$ cat src/rtl/uart_rx.sv
// 8N1-style UART receiver: 2-flop synchronizer, 16x-oversampled FSM, held byte with ack/overrun.
// Latency: 8+16*(DATA_BITS+1) ticks after the start edge is seen; the held byte waits for rx_ack.
module uart_rx #(
  parameter int DATA_BITS = 8
) (
  input  logic                 clk,
  input  logic                 rst_n,
  input  logic                 tick,
  input  logic                 rx,
  input  logic                 rx_ack,
  output logic [DATA_BITS-1:0] rx_data,
  output logic                 rx_valid,
  output logic                 overrun,
  output logic                 frame_err,
  output logic                 busy
);

  localparam int IW = (DATA_BITS > 1) ? $clog2(DATA_BITS) : 1;

  typedef enum logic [2:0] {
    ST_IDLE,
    ST_START,
    ST_DATA,
    ST_STOP,
    ST_BREAK
  } state_t;

  state_t                 state, state_n;
  logic [3:0]             cnt, cnt_n;
  logic [IW-1:0]          idx, idx_n;
  logic [DATA_BITS-1:0]   shreg, shreg_n;
  logic                   rx_meta, rx_s;
  logic                   deliver, ferr, ack;
  logic                   valid_n, overrun_n;

  always_ff @(posedge clk or negedge rst_n) begin
    if (!rst_n) begin
      rx_meta   <= 1'b1;
      rx_s      <= 1'b1;
      state     <= ST_IDLE;
      cnt       <= '0;
      idx       <= '0;
      shreg     <= '0;
      rx_data   <= '0;
      rx_valid  <= 1'b0;
      overrun   <= 1'b0;
      frame_err <= 1'b0;
    end else begin
      rx_meta   <= rx;
      rx_s      <= rx_meta;
      state     <= state_n;
      cnt       <= cnt_n;
      idx       <= idx_n;
      shreg     <= shreg_n;
      rx_valid  <= valid_n;
      overrun   <= overrun_n;
      frame_err <= ferr;
      if (deliver) rx_data <= shreg;
    end
  end

  always_comb begin
    state_n = state;
    cnt_n   = cnt;
    idx_n   = idx;
    shreg_n = shreg;
    deliver = 1'b0;
    ferr    = 1'b0;
    if (tick) begin
      case (state)
        ST_IDLE: begin
          if (!rx_s) begin
            state_n = ST_START;
            cnt_n   = '0;
          end
        end
        ST_START: begin
          // mid start bit: a high line here was only a glitch
          if (cnt == 4'd7) begin
            cnt_n = '0;
            idx_n = '0;
            state_n = rx_s ? ST_IDLE : ST_DATA;
          end else begin
            cnt_n = cnt + 4'd1;
          end
        end
        ST_DATA: begin
          cnt_n = cnt + 4'd1;
          if (cnt == 4'd15) begin
            shreg_n = {rx_s, shreg[DATA_BITS-1:1]};
            if (idx == IW'(DATA_BITS - 1)) begin
              state_n = ST_STOP;
            end else begin
              idx_n = idx + IW'(1);
            end
          end
        end
        ST_STOP: begin
          cnt_n = cnt + 4'd1;
          if (cnt == 4'd15) begin
            if (rx_s) begin
              deliver = 1'b1;
              state_n = ST_IDLE;
            end else begin
              ferr    = 1'b1;
              state_n = ST_BREAK;
            end
          end
        end
        ST_BREAK: begin
          if (rx_s) state_n = ST_IDLE;
        end
        default: state_n = ST_IDLE;
      endcase
    end
  end

  // an ack landing with a new byte clears overrun but keeps the new byte valid
  always_comb begin
    ack       = rx_ack & rx_valid;
    valid_n   = deliver | (rx_valid & ~ack);
    overrun_n = (overrun & ~ack) | (deliver & rx_valid & ~rx_ack);
  end

  assign busy = (state != ST_IDLE);

endmodule

$ cat config.mk
export PLATFORM = asap7
export DESIGN_NAME = uart_rx
export DESIGN_NICKNAME = d
export VERILOG_FILES = /design/src/rtl/uart_rx.sv
export SDC_FILE = /design/constraint.sdc
export NUM_CORES = 1
export LEC_CHECK = 0
export BUFFER_PORTS_ARGS = -buffer_cell BUFx2_ASAP7_75t_R
export CAP_MARGIN = 10
export CORE_MARGIN = 0.75
export CORE_UTILIZATION = 45
export CORNER = BC
export DETAILED_ROUTE_END_ITERATION = 10
export MAX_ROUTING_LAYER = M5
export PLACE_DENSITY_LB_ADDON = 0.15
export SLEW_MARGIN = 15
export SYNTH_ARGS = -nofsm -noshare
export SYNTH_HDL_FRONTEND = slang
export SYNTH_SLANG_ARGS = --single-unit
export TNS_END_PERCENT = 50
$ cat constraint.sdc
# times in ps, capacitances in fF
create_clock -name clk -period 260 [get_ports clk]
set_input_delay 52 -clock clk [delete_from_list [all_inputs] [get_ports clk]]
set_output_delay 52 -clock clk [all_outputs]
set_load 3 [all_outputs]
======== After elaboration in Yosys (flattened, before gate mapping) ========
Cells that the tools add are included.
operators by class
  reduce and logical (&&, ||, !) cells .... 9
  equality and inequality tests ........... 14
  bitwise logic cells ..................... 9
  mux-type cells .......................... 24
  $add $sub $neg .......................... 2
operator list
  kind                                                  number
  two-way mux 3 bit                                     10
  case mux 3 bit (5 select lines)                       1
  != test 2 bit (second input constant)                 7
  case mux 4 bit (3 select lines)                       1
  two-way mux 1 bit                                     8
  two-way mux 4 bit                                     2
  AND reduction 7 bit                                   1
  equality test 3 x 2 -> 1 bit (second input constant)  2
  equality test 3 bit (second input constant)           2
  case mux 3 bit (2 select lines)                       1
  AND reduction 3 bit                                   2
  nonzero test 3 bit                                    2
  AND 1 bit                                             5
  AND reduction 5 bit                                   1
  adder 4 x 1 -> 4 bit (second input constant)          1
  equality test 4 x 3 -> 1 bit (second input constant)  1
  equality test 4 bit (second input constant)           1
  adder 3 x 1 -> 3 bit (second input constant)          1
  equality test 3 x 1 -> 1 bit (second input constant)  1
  zero test 3 bit                                       1
  two-way mux 2 bit                                     1
  inverter 1 bit                                        2
  bitwise OR 1 bit                                      2
  nonzero test 2 bit                                    1
  OR reduction 2 bit                                    1
storage, ports and cells
  output and inout port bits .............. 12
  register bits after elaboration ......... 31
  word-level logic and storage cells ...... 68

======== Depth between registers and ports, before layout ========
Gate-level depths: netlist (run 1).
  word-level depth ........................ 7
  depth in mapped cells ................... 7
  mapped depth without buffers ............ 5

======== Worst setup path after synthesis (run 1) ========
No wires, ideal clock.
  path type ............................... register to register
  start ................................... reg cnt[1]
  end ..................................... reg shreg[7]
  required time ........................... 245.3 ps
  clock period less this slack ............ 202.2 ps
  stages on the path, launching flop included .. 7
  arrival time ............................ 187.5 ps
  setup slack ............................. 57.8 ps
  library setup time ...................... 14.7 ps
  cells stage by stage .................... DFFASRHQNx1 OR3x2 OR3x2 OR3x1 BUFx6f NAND2x1 OA21x2
on the way
  word-level cells in the longest chain between the ends .. 2
ends and longest elaborated chain
  item                           line  RTL
  start, declared                29    logic [3:0] cnt, cnt_n;
  start signal, assigned         52    cnt <= cnt_n;
  equality test 4 bit            89    if (cnt == 4'd15) begin
  AND reduction 3 bit (no line)  --
  end signal, assigned           54    shreg <= shreg_n;
  end, declared                  31    logic [DATA_BITS-1:0] shreg, shreg_n;
No other way between the ends.
A chain may end at the register's enable or synchronous reset.

======== Final worst setup path (run 1) ========
  start ................................... reg state[1]
  end ..................................... out busy
on the way
  word-level cells in the longest chain between the ends .. 1
ends and longest elaborated chain
  item                    line  RTL
  start, declared         28    state_t state, state_n;
  start signal, assigned  51    state <= state_n;
  nonzero test 3 bit      125   assign busy = (state != ST_IDLE);
  end, declared           15    output logic busy
No other way between the ends.

==> results of run 1 <==
cells in the mapped netlist (all sizes together) (5+ instances only):
cell type | count | area share (%)
DFFASRHQN | 31 | 50
BUF | 6 | 3.4
AOI21 | 10 | 5.0
AO21 | 8 | 3.0
INV | 24 | 4.5
NOR2 | 6 | 2.3
OR3 | 8 | 3.1
AND2 | 9 | 3.4
OR4 | 5 | 2.2
OA21 | 13 | 5.7
NAND2 | 13 | 4.9
sequential cells by signal, indices dropped and copies added (netlist names):
signal and cells:
cnt 4, overrun 1, rx_valid 1, rx_meta 1, shreg 8, idx 3, rx_s 1, state 3
frame_err 1, rx_data 8
layer usage:
layer  vias to the layer above  track usage, %  part of all wire [%]
M1                         581               -                     -
M2                         810            15.4                    43
M6                           0               -                     0
M3                          64            11.5                    46
M7                           -               -                     0
M4                          14            2.38                   7.8
M5                           0            2.39                   2.8
cells by family (layout without fill, tap and decap cells):
logic type,after synthesis,after routing,share of synthesized area (%)
AOI/OAI and AO/OA,38,38,17.4
xor gates and xnor gates,1,1,0.689
buffers and inverters,30,50,7.89
DFF,31,31,50.5
other,1,31,0.188
and+or+nand+nor,55,55,23.4
power by group:
part / switching, mW / internal (mW) / total [mW]
logic: 0.115 / 0.0906 / 0.205
registers: 0.0513 / 0.188 / 0.239
clock network: 0.0629 / 0.0348 / 0.0977
total: 0.229 / 0.314 / 0.542
area by class of cell:
type / count / area, um^2
Fill cell: 270 / 23.2
Sequential cell: 31 / 11.8
Multi-Input combinational cell: 94 / 9.65
Tap cell: 52 / 1.52
Tie cell: 31 / 1.36
Timing Repair Buffer: 18 / 1.34
Inverter: 24 / 1.05
Clock buffer: 6 / 0.437
Clock inverter: 2 / 0.146
per-stage QoR:
step           area, um^2  setup slack [ps]
2_1_floorplan        24.6              57.8
6_report             27.3              29.4
3_3_place_gp         26.7              51.9
5_1_grt              27.3              22.8
4_1_cts              27.3              30.4
3_5_place_dp         26.7              49.1
worst max path at each step:
stage,to,slack [ps],cells after the start
6_report,busy,29,2
5_1_grt,busy,23,2
4_1_cts,busy,30,2
3_5_place_dp,overrun,49,5
3_3_place_gp,overrun,52,5
2_1_floorplan,shreg[7],58,6
==> results.cfg, run 1 <==
[logic_synthesis]
synth.ff_latch_count = 31
yosysUniqueCellTypes = 26
synthesis.area_per_instance_um2 = 0.149
synth-main-ff-cell = DFFASRHQNx1_ASAP7_75t_R
ys.warnings.count = 1
netlist_instances = 156
synthesis.area_um2 = 23.3
synth-async-reset-ratio_pct = 100
synth_sequential_area_ratio_pct = 50.5

[setup_path]
worstReg2RegStart = cnt[1]
worstPathCellList = NAND3x1 -> BUFx2
max_stage_delay_ps = 72
startpoint_class_of_the_critical_path = register
crit_path_end_kind = primary output
regToRegSetupSlack_ps = 45
critPathMaxFanout = 11
timing_worst_setup_path_type = reg2out
critical_path.top_delay_family = flip-flops
worst_setup_path_startpoint = state[1]
worstRegToRegCells = 5
buffer_and_inverter_count_on_the_worst_path = 1
cpMaxStageDelayCell = DFFASRHQNx1_ASAP7_75t_R
worstPathRequired_ps = 208
worst_r2r_endpoint = overrun
critPathArrivalTime_ps = 179

[floorplanning]
placeableCoreArea_um2 = 50.4
core.rowCount = 26
initial_core_util_pct = 46.2
dieWidth_um = 8.69
fp.dieArea_um2 = 75.6
die_height_um = 8.69
io_pins = 17

[timing]
final.setup_skew_ps = 2.97
fin_worst_hold_slack_ps = 11.5
worst_slew_pin_slew_ps = 101
achievable-frequency_mhz = 4340
rsz0062_at_grt = false
report.final.slew_viol_count = 0
report.final.setup_viol = 0
totalNegativeSetupSlack_ps = 0
finalWorstPathRequiredPeriod_ps = 231
max_slew_margin_pct = 68.6
layout_worst_path_cycle_share_pct = 88.7
report.final.hold_viol_count = 0

[routing]
route.m3.wl_um = 166
vias = 1469
drt-vias-per-instance = 5.69
wl_um = 358
route.m4.wl_um = 28
drcViolationCount = 0
wirelength_m2_um = 153
drt_first_pass_iters = 3
antenna_violating_nets_post_route = 0
drt_iter0_drc = 53
detail_route.wl_per_cell_um = 1.39

[worst_hold_path]
hold_path.startpoint = rx
hold_path_class = in2reg
hold_depth = 1
hold-path-endpoint = rx_meta

[clock_tree]
cts.sinks = 31
clk_path_buf_depth = 2
cts_tree = built
clock-root-buffer = BUFx2_ASAP7_75t_R
worst_setup_hold_path_clk_slew_ps = 22
cts_repair_resize_count = 0
worstSkewPairLatency_ps = 37
cts_hold_buffers = 0
clock_tree.htree_level_count = 2
cts_buffers = 5
post-cts-setup-buffers = 0

[run_status]
status = finished clean

[place]
dp_hpwl_um = 273
place.gp.congestion = 0.566
numPlacedInstances = 250
buffer_ports.inserted = 16

[final_layout]
final_cell_mix = DFFASRHQNx1_ASAP7_75t_R (31), TIEHIx1_ASAP7_75t_R (31), INVx1_ASAP7_75t_R (24)
num_antenna_cells = 0
finish.utilization_pct = 54.0
finalNetCount = 210
syn_to_layout_area_delta_pct = 17.0
proportion_of_layout_cells_with_a_drive_suffix_above_1_pct = 27.7
finalNonFillerCells = 258

[global_route]
grt_pass1_wl_um = 611
grt_start_max_net_pins = 32
globalRouteTotalUtil_pct = 8.35
first_global_vias = 1375
grt_overflow = 0

[pwr]
design_power_total_mw = 0.542
powerDensity_nw_per_um2 = 19900
power.static_leakage_nw = 12.6
worst_ir_drop_vdd_v = 0.00413

[job]
max_cap_violations = 0
No activity file was read; power rests on OpenSTA's default activity.
==> run 2: changes to the inputs <==
CAP_MARGIN = unset   (was 10)
CTS_CLUSTER_DIAMETER = 30   (was unset)
RECOVER_POWER = 100   (was unset)
==> run 2 against run 1 <==
  * Sequential power hardly changed
  * Sequential share of layout area is 0.26 points higher
  * Via count is 1.2% higher
  * Cell count stayed put
  * Clock skew is 0.16 ps higher
  * Hold slack hardly changed
  * Utilization is 0.32 points lower
  * Highest routed layer unchanged
==> results.cfg, run 2 (synthesis results as in run 1) <==
[final_layout]
multi_input_comb_area_um2 = 9.51
finalNetCount = 210
num_antenna_cells = 0
area.sequential_um2 = 11.8
final_cell_mix = DFFASRHQNx1_ASAP7_75t_R (31), TIEHIx1_ASAP7_75t_R (31), INVx1_ASAP7_75t_R (24)
finalNonFillerCells = 258
proportion_of_layout_cells_with_a_drive_suffix_above_1_pct = 26.7
num-fill-cells = 269
top_regs = rx_data x8, shreg x8, cnt x4
syn_to_layout_area_delta_pct = 16.3
final_design_area_no_fill_um2 = 27.1

[timing]
report.final.setup_viol = 0
worst_slew_pin_slew_ps = 110
report.final.slew_viol_count = 0
layout_worst_path_cycle_share_pct = 92.0
rsz0062_at_grt = false
totalNegativeSetupSlack_ps = 0
final.setup_skew_ps = 3.13
finalWorstPathRequiredPeriod_ps = 239
achievable-frequency_mhz = 4180
max_slew_margin_pct = 65.5
report.final.hold_viol_count = 0

[clock_tree]
worst_setup_hold_path_clk_slew_ps = 22
clock-root-buffer = BUFx2_ASAP7_75t_R
cts_buffers = 5
worstSkewPairLatency_ps = 37
post-cts-setup-buffers = 0
clock_tree.htree_level_count = 2
cts_hold_buffers = 0
clk_path_buf_depth = 2
cts_tree = built
cts.sinks = 31
cts_repair_resize_count = 0

[pwr]
p_int_mw = 0.313
clock_power_share_pct = 18.1
p_comb_share_pct = 37.7
switching_share_pct = 42.0
powerDensity_nw_per_um2 = 19900
worst_ir_drop_vdd_v = 0.00412
pwr-share-seq_pct = 44.3
design_power_total_mw = 0.540
power.static_leakage_nw = 12.5
p_sw_mw = 0.227

[floorplanning]
die_height_um = 8.69
initial_core_util_pct = 46.2
placeableCoreArea_um2 = 50.4
dieWidth_um = 8.69
core.rowCount = 26
io_pins = 17
fp.dieArea_um2 = 75.6

[setup_path]
worstPathRequired_ps = 283
startpoint_class_of_the_critical_path = register
worst_r2r_endpoint = overrun
worstPathCellList = OR3x1 -> OR3x2 -> NOR3x1 -> AO21x1 -> OA21x2
cpMaxStageDelayCell = DFFASRHQNx1_ASAP7_75t_R
critPathArrivalTime_ps = 262
critPathMaxFanout = 18
worstRegToRegCells = 5
worstReg2RegStart = cnt[1]
crit_path_end = overrun
crit_path_end_kind = register
max_stage_delay_ps = 60
regToRegSetupSlack_ps = 21
worst_setup_path_startpoint = cnt[1]
timing_worst_setup_path_type = reg2reg

[routing]
route.m3.wl_um = 165
wl_um = 358
highest_layer = M5
vias = 1487
detail_route.wl_per_cell_um = 1.39
drt-vias-per-instance = 5.76
antenna_violating_nets_post_route = 0
route.m4.wl_um = 28
drcViolationCount = 0
wirelength_m2_um = 153
drt_iter0_drc = 66
drt_first_pass_iters = 3

[place]
place.gp.congestion = 0.566
placed_cell_area_um2 = 26.7
numPlacedInstances = 250
buffer_ports.inserted = 16
dp_hpwl_um = 273

[worst_hold_path]
hold_path_class = in2reg

[global_route]
grt_overflow = 0
grt_start_max_net_pins = 32
globalRouteTotalUtil_pct = 8.35
grt_pass1_wl_um = 611
first_global_vias = 1375

[run_status]
status = finished clean

[job]
max_cap_violations = 0
==> run 2: cell types whose count changed in the layout (fill, tap and decap cells not counted) <==
cell / change
BUFx2_ASAP7_75t_R: +1
BUFx3_ASAP7_75t_R: -1
NOR3x1_ASAP7_75t_R: +1
NOR3x2_ASAP7_75t_R: -1
OR3x1_ASAP7_75t_R: +1
OR3x2_ASAP7_75t_R: -1
==> run 2: power by group through the flow <==
stage | sequential, mW | combinational (mW) | clock (mW)
after floorplan | 0.217 | 0.219 | 0
after global placement | 0.243 | 0.202 | 0
after detailed placement | 0.244 | 0.204 | 0
after CTS | 0.239 | 0.205 | 0.100
after global routing | 0.242 | 0.214 | 0.107
final | 0.239 | 0.204 | 0.0976
==> run 2: per-layer routing <==
layer / vias to the layer above / GRT usage, %
M7: - / -
M6: 0 / -
M5: 0 / 2.39
M1: 582 / -
M4: 14 / 2.38
M3: 66 / 11.5
M2: 825 / 15.4
==> run 2: critical path, delay by kind of cell, from the launching register on <==
family             cells  cell delay [ps]
DFF                    1               60
AOI/OAI and AO/OA      2               40
and+or+nand+nor        3              123
==> run 2: stage by stage <==
stage	worst slack [ps]	utilization [%]	hold WS (ps)
6_report	20.8	53.7	11.5
3_5_place_dp	49.1	52.9	31.9
2_1_floorplan	57.8	-	26.2
5_1_grt	14.5	53.7	7.93
3_3_place_gp	51.9	52.9	31.5
4_1_cts	30.4	54.0	9.85
==> run 2: final cells by class <==
cell class	count	share of cell area, %
Tap cell	52	5.60
Timing Repair Buffer	18	4.90
Clock buffer	6	1.61
Multi-Input combinational cell	94	35.1
Tie cell	31	5.01
Inverter	24	3.88
Clock inverter	2	0.538
Sequential cell	31	43.4
==> run 2: how the worst min path moves through the flow <==
stage / from / end / slack [ps] / depth (start not counted)
global placement: rx_meta / rx_s / 32 / 1
finish: rx / rx_meta / 11 / 1
global route: rx / rx_meta / 8 / 1
floorplan: rst_n / rx_meta / 26 / 0
detailed placement: rx_meta / rx_s / 32 / 1
CTS: rx / rx_meta / 10 / 1
==> run 3: changes to the inputs <==
--- a/config.mk
+++ b/config.mk
@@ -13,2 +13,3 @@
 export DETAILED_ROUTE_END_ITERATION = 10
+export HOLD_SLACK_MARGIN = 12.0
 export MAX_ROUTING_LAYER = M5
==> constraint.sdc (replaced) <==
# times in ps, capacitances in fF
create_clock -name clk -period 260 [get_ports clk]
set_input_delay 26 -clock clk [delete_from_list [all_inputs] [get_ports clk]]
set_output_delay 26 -clock clk [all_outputs]
set_load 3 [all_outputs]
==> run 3 against run 2 <==
  * Sequential power is essentially flat
  * Non-clock buffer count is 4 higher
  * Utilization rose by 0.93 points
==> results.cfg, run 3 (synthesis results as in run 1) <==
[timing]
final.setup_skew_ps = 2.67
achievable-frequency_mhz = 4210
finalWorstPathRequiredPeriod_ps = 237
rsz0062_at_grt = false
fin_ws_ps = 22.7
worst_slew_pin_slew_ps = 117
report.final.hold_viol_count = 0
totalNegativeSetupSlack_ps = 0
report.final.setup_viol = 0
report.final.slew_viol_count = 0
layout_worst_path_cycle_share_pct = 91.3
max_slew_margin_pct = 63.5

[clock_tree]
cts.sinks = 31
clk_path_buf_depth = 2
cts_buffers = 5
post-cts-setup-buffers = 0
clock-root-buffer = BUFx2_ASAP7_75t_R
worstSkewPairLatency_ps = 36
worst_setup_hold_path_clk_slew_ps = 21
cts_tree = built
clock_tree.htree_level_count = 2

[final_layout]
multi_input_comb_area_um2 = 9.52
finalNonFillerCells = 262
final_design_area_no_fill_um2 = 27.6
area.sequential_um2 = 11.8
final_cell_mix = DFFASRHQNx1_ASAP7_75t_R (31), TIEHIx1_ASAP7_75t_R (31), BUFx2_ASAP7_75t_R (28)
proportion_of_layout_cells_with_a_drive_suffix_above_1_pct = 28.6
num-fill-cells = 283
syn_to_layout_area_delta_pct = 18.3
num_antenna_cells = 0
top_regs = rx_data x8, shreg x8, cnt x4
finalNetCount = 214

[floorplanning]
io_pins = 17
fp.dieArea_um2 = 75.6
die_height_um = 8.69
dieWidth_um = 8.69
initial_core_util_pct = 46.2
core.rowCount = 26
placeableCoreArea_um2 = 50.4

[setup_path]
startpoint_class_of_the_critical_path = register
critPathMaxFanout = 18
worstPathCellList = OR3x2 -> OR3x2 -> NOR3x1 -> AO21x1 -> OA21x2
critPathArrivalTime_ps = 261
crit_path_end_kind = register
worstPathRequired_ps = 284
cpMaxStageDelayCell = DFFASRHQNx1_ASAP7_75t_R
worst_path_most_repeated_cell = OR3x2_ASAP7_75t_R
max_stage_delay_ps = 59
timing_worst_setup_path_type = reg2reg

[global_route]
grt_start_max_net_pins = 32
gr-usage-m2_pct = 14.8
first_global_vias = 1397
global_route_track_usage_on_m4_pct = 2.27
globalRoutem3Util_pct = 12.0
grt_overflow = 0
global_route.peak_usage_layer = M2
globalRouteTotalUtil_pct = 8.41
grt_pass1_wl_um = 624

[place]
pre_cts_ws_ps = 39.6
numPlacedInstances = 249
buffer_ports.inserted = 16
dp_hpwl_um = 263
place.gp.congestion = 0.556
placed_cell_area_um2 = 26.6

[routing]
antenna_violating_nets_post_route = 0
vias = 1448
drt_first_pass_iters = 2
drt_iter0_drc = 51
wl_um = 353
drcViolationCount = 0
detail_route.wl_per_cell_um = 1.35
drt-vias-per-instance = 5.53

[pwr]
design_power_total_mw = 0.563
powerDensity_nw_per_um2 = 20400
worst_ir_drop_vdd_v = 0.00438
power.static_leakage_nw = 12.8

[worst_hold_path]
hold_path_class = in2async

[job]
max_cap_violations = 0

[run_status]
status = finished clean
## run 3: changes by cell type in the layout (fill, tap and decap cells not counted)
cell                previous run  this run
OR3x2_ASAP7_75t_R              1         2
INVx3_ASAP7_75t_R              2         0
OR3x1_ASAP7_75t_R              7         6
BUFx12_ASAP7_75t_R             0         1
BUFx2_ASAP7_75t_R             23        28
## run 3: final timing paths
path                       cells past startpoint  slack (ps)          to  startpoint
min in group clk                               3          16      idx[0]        tick
max in group asynchronous                      2         196     rx_meta       rst_n
min                                            2          12  rx_data[4]       rst_n
max                                            5          23     overrun      cnt[1]
min reg2reg                                    1          32        rx_s     rx_meta
max reg2reg                                    5          23     overrun      cnt[1]
## run 3: timing repair
action | in CTS | in global routing
gates resized for setup | 0 | 0
endpoints found under the hold margin | 32 | 0
hold buffers | 5 | 0
## run 3: layer usage
layer / part of all wire [%] / wire length (um)
M2: 43 / 152
M3: 47 / 167
M4: 6.2 / 22
M5: 3.1 / 11
M6: 0 / 0
M7: 0 / 0
## run 3: area by class of cell
cell class	instances	share of cell area, %
tie cells	31	4.92
repair buffers	22	5.87
clock buffers	8	2.70
multi-input cells	94	34.6
inverters	24	3.81
flip-flops and latches	31	42.6
well taps	52	5.50
## run 3: stage by stage
stage | util (%) | hold WS, ps
6_report | 54.7 | 12.1
5_1_grt | 54.7 | 12.2
2_1_floorplan | - | 0.208
3_5_place_dp | 52.7 | 27.2
4_1_cts | 54.9 | 14.7
3_3_place_gp | 52.7 | 27.3
## run 3: worst max-delay path, delay by kind of cell, from the launching register on
| family | cells | cell delay, ps |
|---|---|---|
| AOI/OAI and AO/OA | 2 | 40 |
| DFF | 1 | 59 |
| and+or+nand+nor | 3 | 121 |
## run 3: power breakdown
group	switching, mW	leakage [nW]	internal, mW
sequential	0.0503	3.66	0.188
combinational	0.113	8.60	0.0917
clock	0.0581	0.533	0.0614
